## src/rtl/fetch_if.sv

```systemverilog
// Fetch-stage bundle: redirect input, instruction-memory request/response and
// the {pc, instr} stream toward decode. master = fetch_unit side.
interface fetch_if;
    logic        flush;
    logic [31:0] jump_addr;

    logic        imem_req_valid;
    logic        imem_req_ready;
    logic [31:0] imem_req_addr;
    logic        imem_rsp_valid;
    logic [31:0] imem_rsp_data;

    logic        if_valid;
    logic        if_ready;
    logic [31:0] if_instr;
    logic [31:0] if_pc;

    modport master (
        input  flush, jump_addr,
        input  imem_req_ready, imem_rsp_valid, imem_rsp_data,
        input  if_ready,
        output imem_req_valid, imem_req_addr,
        output if_valid, if_instr, if_pc
    );

    modport slave (
        output flush, jump_addr,
        output imem_req_ready, imem_rsp_valid, imem_rsp_data,
        output if_ready,
        input  imem_req_valid, imem_req_addr,
        input  if_valid, if_instr, if_pc
    );
endinterface

```

## src/rtl/fetch_unit.sv

```systemverilog
// Instruction fetch stage: issues in-order imem requests under a credit limit,
// buffers responses as {pc, instr}, and discards stale responses after a redirect.
module fetch_unit #(
    parameter logic [31:0] RESET_PC = 32'h0000_0000,
    parameter int          DEPTH    = 4
) (
    input  logic    clk,
    input  logic    rst,
    fetch_if.master bus
);
    localparam int          PW      = (DEPTH > 1) ? $clog2(DEPTH) : 1;
    localparam int          CW      = $clog2(DEPTH + 1);
    localparam logic [CW:0] DEPTH_C = (CW + 1)'(DEPTH);
    localparam logic [31:0] NOP     = 32'h0000_0013;

    logic [31:0]   fetch_pc;
    logic [31:0]   rsp_pc;
    logic [CW-1:0] inflight;
    logic [CW-1:0] drop;
    logic [CW-1:0] count;
    logic [PW-1:0] rd_ptr;
    logic [PW-1:0] wr_ptr;
    logic [31:0]   pc_mem    [DEPTH];
    logic [31:0]   instr_mem [DEPTH];

    logic credit_ok;
    logic req_fire;
    logic pop;
    logic push;
    logic dropping;

    // Credit counts every outstanding request, including ones already marked
    // for dropping, so an accepted response can never find the buffer full.
    always_comb begin
        credit_ok          = ({1'b0, inflight} + {1'b0, count}) < DEPTH_C;
        bus.imem_req_valid = !rst && !bus.flush && credit_ok;
        bus.imem_req_addr  = rst ? RESET_PC : fetch_pc;
        req_fire           = bus.imem_req_valid && bus.imem_req_ready;

        bus.if_valid       = !rst && !bus.flush && (count != '0);
        bus.if_instr       = bus.if_valid ? instr_mem[rd_ptr] : NOP;
        bus.if_pc          = bus.if_valid ? pc_mem[rd_ptr]    : 32'h0;
        pop                = bus.if_valid && bus.if_ready;

        dropping           = (drop != '0);
        push               = bus.imem_rsp_valid && !bus.flush && !dropping;
    end

    always_ff @(posedge clk) begin
        if (rst) begin
            fetch_pc <= RESET_PC;
            rsp_pc   <= RESET_PC;
            inflight <= '0;
            drop     <= '0;
            count    <= '0;
            rd_ptr   <= '0;
            wr_ptr   <= '0;
        end else if (bus.flush) begin
            // No request issues in a flush cycle, so inflight only loses a
            // coincident response; everything still outstanding becomes stale.
            fetch_pc <= bus.jump_addr;
            rsp_pc   <= bus.jump_addr;
            inflight <= inflight - CW'(bus.imem_rsp_valid);
            drop     <= inflight - CW'(bus.imem_rsp_valid);
            count    <= '0;
            rd_ptr   <= '0;
            wr_ptr   <= '0;
        end else begin
            if (req_fire) begin
                fetch_pc <= fetch_pc + 32'd4;
            end
            inflight <= inflight + CW'(req_fire) - CW'(bus.imem_rsp_valid);
            if (bus.imem_rsp_valid && dropping) begin
                drop <= drop - 1'b1;
            end
            if (push) begin
                rsp_pc <= rsp_pc + 32'd4;
                wr_ptr <= wr_ptr + 1'b1;
            end
            if (pop) begin
                rd_ptr <= rd_ptr + 1'b1;
            end
            count <= count + CW'(push) - CW'(pop);
        end
    end

    always_ff @(posedge clk) begin
        if (!rst && push) begin
            pc_mem[wr_ptr]    <= rsp_pc;
            instr_mem[wr_ptr] <= bus.imem_rsp_data;
        end
    end

    a_no_overflow: assert property (@(posedge clk) disable iff (rst)
        !(push && (count == CW'(DEPTH))));
    a_no_orphan_rsp: assert property (@(posedge clk) disable iff (rst)
        !(bus.imem_rsp_valid && (inflight == '0)));
    a_inflight_bound: assert property (@(posedge clk) disable iff (rst)
        ({1'b0, inflight} + {1'b0, count}) <= DEPTH_C);
endmodule

```

## src/flat_wrapper.sv

```systemverilog
// flat-port wrapper written by rule: the top's interface ports become plain ports
module fetch_unit_flat 
#(
    parameter logic [31:0] RESET_PC = 32'h0000_0000,
    parameter int          DEPTH    = 4
)
  (clk, rst, bus_flush, bus_jump_addr, bus_imem_req_ready, bus_imem_rsp_valid, bus_imem_rsp_data, bus_if_ready, bus_imem_req_valid, bus_imem_req_addr, bus_if_valid, bus_if_instr, bus_if_pc);
  fetch_if bus_i ();
  input  logic clk;
  input  logic rst;
  input wire logic [$bits(bus_i.flush)-1:0] bus_flush;
  input wire logic [$bits(bus_i.jump_addr)-1:0] bus_jump_addr;
  input wire logic [$bits(bus_i.imem_req_ready)-1:0] bus_imem_req_ready;
  input wire logic [$bits(bus_i.imem_rsp_valid)-1:0] bus_imem_rsp_valid;
  input wire logic [$bits(bus_i.imem_rsp_data)-1:0] bus_imem_rsp_data;
  input wire logic [$bits(bus_i.if_ready)-1:0] bus_if_ready;
  output wire logic [$bits(bus_i.imem_req_valid)-1:0] bus_imem_req_valid;
  output wire logic [$bits(bus_i.imem_req_addr)-1:0] bus_imem_req_addr;
  output wire logic [$bits(bus_i.if_valid)-1:0] bus_if_valid;
  output wire logic [$bits(bus_i.if_instr)-1:0] bus_if_instr;
  output wire logic [$bits(bus_i.if_pc)-1:0] bus_if_pc;
  assign bus_i.flush = bus_flush;
  assign bus_i.jump_addr = bus_jump_addr;
  assign bus_i.imem_req_ready = bus_imem_req_ready;
  assign bus_i.imem_rsp_valid = bus_imem_rsp_valid;
  assign bus_i.imem_rsp_data = bus_imem_rsp_data;
  assign bus_i.if_ready = bus_if_ready;
  assign bus_imem_req_valid = bus_i.imem_req_valid;
  assign bus_imem_req_addr = bus_i.imem_req_addr;
  assign bus_if_valid = bus_i.if_valid;
  assign bus_if_instr = bus_i.if_instr;
  assign bus_if_pc = bus_i.if_pc;
  fetch_unit #(.RESET_PC(RESET_PC), .DEPTH(DEPTH)) u_core (.clk(clk), .rst(rst), .bus(bus_i));
endmodule
```

## config.mk

```make
export PLATFORM = asap7
export DESIGN_NAME = fetch_unit_flat
export DESIGN_NICKNAME = d
export VERILOG_FILES = /design/src/rtl/fetch_if.sv /design/src/rtl/fetch_unit.sv /design/src/flat_wrapper.sv
export SDC_FILE = /design/constraint.sdc
export NUM_CORES = 1
export LEC_CHECK = 0
export BUFFER_PORTS_ARGS = -buffer_cell BUFx2_ASAP7_75t_R
export CAP_MARGIN = 20
export CORE_UTILIZATION = 57
export CORNER = TC
export CTS_BUF_LIST = BUFx16f_ASAP7_75t_R
export DETAILED_ROUTE_END_ITERATION = 10
export GPL_TIMING_DRIVEN = 0
export PLACE_DENSITY = 0.81
export SYNTH_ARGS = -nofsm -noshare
export SYNTH_HDL_FRONTEND = slang
export SYNTH_SLANG_ARGS = --single-unit
export TNS_END_PERCENT = 100
```

## constraint.sdc

```tcl
# times in ps, capacitances in fF
create_clock -name clk -period 809 [get_ports clk]
set_clock_uncertainty 10 [all_clocks]
set_input_delay 80.9 -clock clk [delete_from_list [all_inputs] [get_ports clk]]
set_output_delay 80.9 -clock clk [all_outputs]
set_load 2 [all_outputs]
```

---- Word level (Yosys, flattened, before mapping) ----
Memories as Yosys holds them, arrays and structs flattened. A register that Yosys moved wholly into a read port is not among the register bits.
Cells that the tools add are included.
cells by class
  add/sub/neg operators ................... 11
  mux-type cells .......................... 16
  reduce and logical (&&, ||, !) cells .... 18
  $lt $le $gt $ge ......................... 1
operators with widths
  cell                                                 count
  2-to-1 mux 32 bit                                    7
  adder 32 x 3 -> 32 bit (second input constant)       2
  logical AND 1 bit                                    9
  2-to-1 mux 3 bit                                     3
  subtractor 3 x 1 -> 3 bit                            3
  2-to-1 mux 2 bit                                     4
  adder 3 x 1 -> 3 bit                                 2
  nonzero test 2 bit                                   3
  nonzero test 3 bit                                   2
  adder 2 x 1 -> 2 bit (second input constant)         2
  adder 3 x 3 -> 4 bit                                 1
  < comparator 4 x 3 -> 1 bit (second input constant)  1
  logical NOT 1 bit                                    3
  subtractor 3 x 1 -> 3 bit (second input constant)    1
  2-to-1 mux 1 bit                                     2
  OR reduction 2 bit                                   1
storage, ports and cells
  output and inout bits ................... 98
  bits in writable memories ............... 256
  input bits .............................. 70
  register bits ........................... 77
  memories ................................ 2
memories
  memory            words  width  rd ports  clocked after Yosys merged registers in  write ports  line              RTL
  u_core.instr_mem  4      32     1         1                                        1            fetch_unit.sv:24  logic [31:0] instr_mem [DEPTH];
  u_core.pc_mem     4      32     1         1                                        1            fetch_unit.sv:23  logic [31:0] pc_mem [DEPTH];

---- Logic depth before layout (Yosys ltp) ----
  depth in word-level cells ............... 7
  gate-level depth with buffers ........... 11
  mapped depth without buffers ............ 10

---- Worst setup path before layout ----
Ideal clock, no wire load.
  path type ............................... in2reg
  start ................................... input port bus_flush
  end ..................................... register u_core.count[2]
  required time ........................... 781.8 ps
  setup time .............................. 17.2 ps
  buffers on the path ..................... 1
  slack ................................... 415.7 ps
  stages .................................. 11
  arrival time ............................ 366.1 ps
  cell sequence ........................... OR2x2 BUFx2 OR2x2 INVx2 NAND2x1 XOR2x2 AND2x2 FAx1 XNOR2x2 XNOR2x2 AND2x2
on the way
  cells in the longest elaborated chain, start to end .. 5
  elaborated cells on any way between the ends .. 9
ends and longest elaborated chain
  item                                                       line                                RTL
  start: declaration                                         flat_wrapper.sv:11                  input wire logic [$bits(bus_i.flush)-1:0] bus_flush;
  logical NOT 1 bit                                          fetch_unit.sv:40, fetch_unit.sv:46
  logical AND 1 bit (on tied branches) (2 in a row)          fetch_unit.sv:46, fetch_unit.sv:40
  adder 3 x 1 -> 3 bit or logical AND 1 bit (tied branches)  fetch_unit.sv:83, fetch_unit.sv:43
  subtractor 3 x 1 -> 3 bit                                  fetch_unit.sv:83                    count <= count + CW'(push) - CW'(pop);
  end signal: assignment                                     fetch_unit.sv:83
  end: declaration                                           fetch_unit.sv:20                    logic [CW-1:0] count;
Several ways; a longest one is shown, not always the timed one.
A chain may end at the register's enable or synchronous reset.

---- Worst setup path after layout ----
  start ................................... register u_core.count[1]
  end ..................................... output port bus_if_pc[17]
on the way
  cells in the longest elaborated chain, start to end .. 3
ends and longest elaborated chain
  item                line                RTL
  nonzero test 3 bit  fetch_unit.sv:40    bus.if_valid = !rst && !bus.flush && (count != '0);
  logical AND 1 bit   fetch_unit.sv:40
  2-to-1 mux 32 bit   fetch_unit.sv:42    bus.if_pc = bus.if_valid ? pc_mem[rd_ptr] : 32'h0;
  end: declaration    flat_wrapper.sv:21  output wire logic [$bits(bus_i.if_pc)-1:0] bus_if_pc;
Every way passes these cells.

==> impl_metrics.yaml <==
clocking:
  cts-root-buf: "BUFx16f"
  hold_buffers: 0
  cts_setup_buffers: 0
  clkTransAtPathRegs_ps: 24
  ctsResizeCount: 0
  cts_buffers: 19
  cts_buffer_depth: 3
  insertion_delay_ps: 73
  cts.sinks: 333
  h-tree-depth: 1
  cts_tree: "built"
floorplan:
  die_w_um: 22.5
  fp-row-count: 75
  core_um2: 413
  die_area_um2: 505
  ios: 168
  die_h_um: 22.5
  start_util: 0.578
synth:
  ys.flop_type: "DFFHQNx1"
  synthesis.area_um2: 239
  syn_avg_cell_area_um2: 0.126
  synthArstFlopShare: 0
  synth_fp_nets: 1964
  ys_seq_elements: 333
  syn-instance-count: 1892
  ys_warn_count: 1
  ys_types: 29
  seq_area_frac_synth: 0.407
timing:
  setup_viol: 0
  fin_crit_sh: 0.540
  max-slew-margin-rel: 0.749
  slew_violations: 0
  holdWs_ps: 15.4
  hold_viol: 0
  period_minus_slack_ps: 437
  rsz0062_at_grt: "false"
  fin_tns_setup_ps: 0
  worst_pin_slew_ps: 80.3
  fmax_ghz: 2.29
finish:
  n_antenna_cell: 0
  final_common_cell: "DFFHQNx1"
  final_cells: 2241
  drive_above_1_share: 0.410
  nets: 2151
  most-common-layout-cells: "333 x DFFHQNx1, 325 x BUFx2, 233 x NAND2x1"
  area_growth_pct: 10.0
  fill_cells: 2183
worst_setup_path:
  cp_max_fo: 10
  critPathArrivalTime_ps: 346
  start_kind: "register"
  crit_path_end_kind: "output port"
  worstSetupPathType: "register to output port"
  crit_required_ps: 718
  reg2reg_depth: 10
placed_design:
  io_buffers: 166
  dp_cells: 2208
  hpwlAfterDp_mm: 4.04
  place.gp.congestion: 0.589
drt:
  num_vias: 17368
  wl_per_cell_um: 2.42
  m2Wirelength_mm: 1.97
  wl_m4_um: 589
  vias_per_cell: 7.75
  m3_length_mm: 2.75
  detail-route-antenna-nets: 0
  dr.pass1.iters: 4
  drc_errors: 0
  drtIter0Drc: 410
  wl_mm: 5.43
pwr:
  p_leak_nw: 260
  power.density_nw_per_um2: 5310
  ir_worst_vdd_mv: 2.47
run_status:
  outcome: "completed"
global_routing:
  grt_pass1_wl_mm: 8.38
  overflow: 0
  grt_pass1_vias: 15978
  grt_max_degree: 25
  grt_util_all_layers: 0.127
min_path:
  min_path_type: "primary input to register"
  hold_path_depth: 2
flow_run:
  drv_cap: 0
## synth_stat cells, types with 3 or more instances
cell type  number  area share
BUFx2         159       0.049
NAND2x1       233       0.085
OA21x2        167       0.071
OR4x1          21      0.0090
NOR2x1        139       0.051
DFFHQNx1      333        0.41
OR3x1          44       0.016
OR5x1          17      0.0083
OA211x2       135       0.066
AOI21x1        72       0.035
OAI22x1         3      0.0018
AND2x2        143       0.052
XOR2x2         10      0.0067
AO21x1        146       0.054
OAI21x1        18      0.0088
XNOR2x2        27       0.018
BUFx3           4      0.0015
INVx1         151       0.028
AO32x1         25       0.012
AND3x1         17      0.0062
OR2x2          15      0.0055
## power breakdown
part           switching [mW]  total, mW  internal (mW)
Combinational           0.120      0.306          0.186
Sequential             0.0813      0.737          0.656
Clock                   0.175      0.351          0.177
## state kept, by name, summed over array words and instances (netlist names), named ones only
signal,cells
u_core.rd_ptr,2
u_core.instr_mem,128
u_core.wr_ptr,2
u_core.count,3
u_core.inflight,3
u_core.drop,3
u_core.rsp_pc,31
u_core.pc_mem,128
u_core.fetch_pc,31
## layer usage
layer	track usage	up-vias	part of all wire
M7	0	-	0
M6	0	0	0
M5	0.0178	0	0.022
M4	0.0222	125	0.11
M3	0.277	1165	0.51
M2	0.296	9407	0.36
M1	-	6671	-
## area by class of cell
class	count	area, um2	area share
clock buffers	20	6.42	0.0244
inverters	152	6.66	0.0254
plain buffers	163	11.9	0.0455
repair buffers	166	12.1	0.0461
multi-input cells	1244	123	0.468
clock inverters	13	1.08	0.00411
well taps	150	4.37	0.0167
flip-flops and latches	333	97.1	0.370
## cells by family after synthesis
kind of cell | synth area share
AO/OA/AOI/OAI | 0.253
adder cells (fa/ha/maj) | 0.00171
flip-flops | 0.407
buffers and inverters | 0.0779
XOR/XNOR | 0.0249
AND/OR/NAND/NOR | 0.236
## final timing paths
path | to | from | slack, ps
worst max register to register | u_core.count[2] | u_core.count[1] | 416
worst max-delay path | bus_if_pc[17] | u_core.count[1] | 372
worst min register to register | u_core.pc_mem[0][10] | u_core.pc_mem[0][10] | 44
worst min-delay path | u_core.fetch_pc[14] | bus_jump_addr[14] | 15
## critical path, stage by stage (launching register included)
cell,delay [ps]
DFFHQNx1,76
AND3x1,29
OR2x2,32
INVx2,31
BUFx2,43
OA21x2,33
BUFx2,23
## through the flow
step / utilization / setup slack, ps / cell area [um2] / power, mW
after global placement: 0.617 / 352 / 255 / 1.05
after detailed placement: 0.617 / 349 / 255 / 1.06
after CTS: 0.636 / 373 / 263 / 1.40
after floorplan: - / 416 / 239 / 1.02
after global routing: 0.636 / 364 / 263 / 1.43
final: 0.636 / 372 / 263 / 1.40
Power figures use the tool's default switching activity.
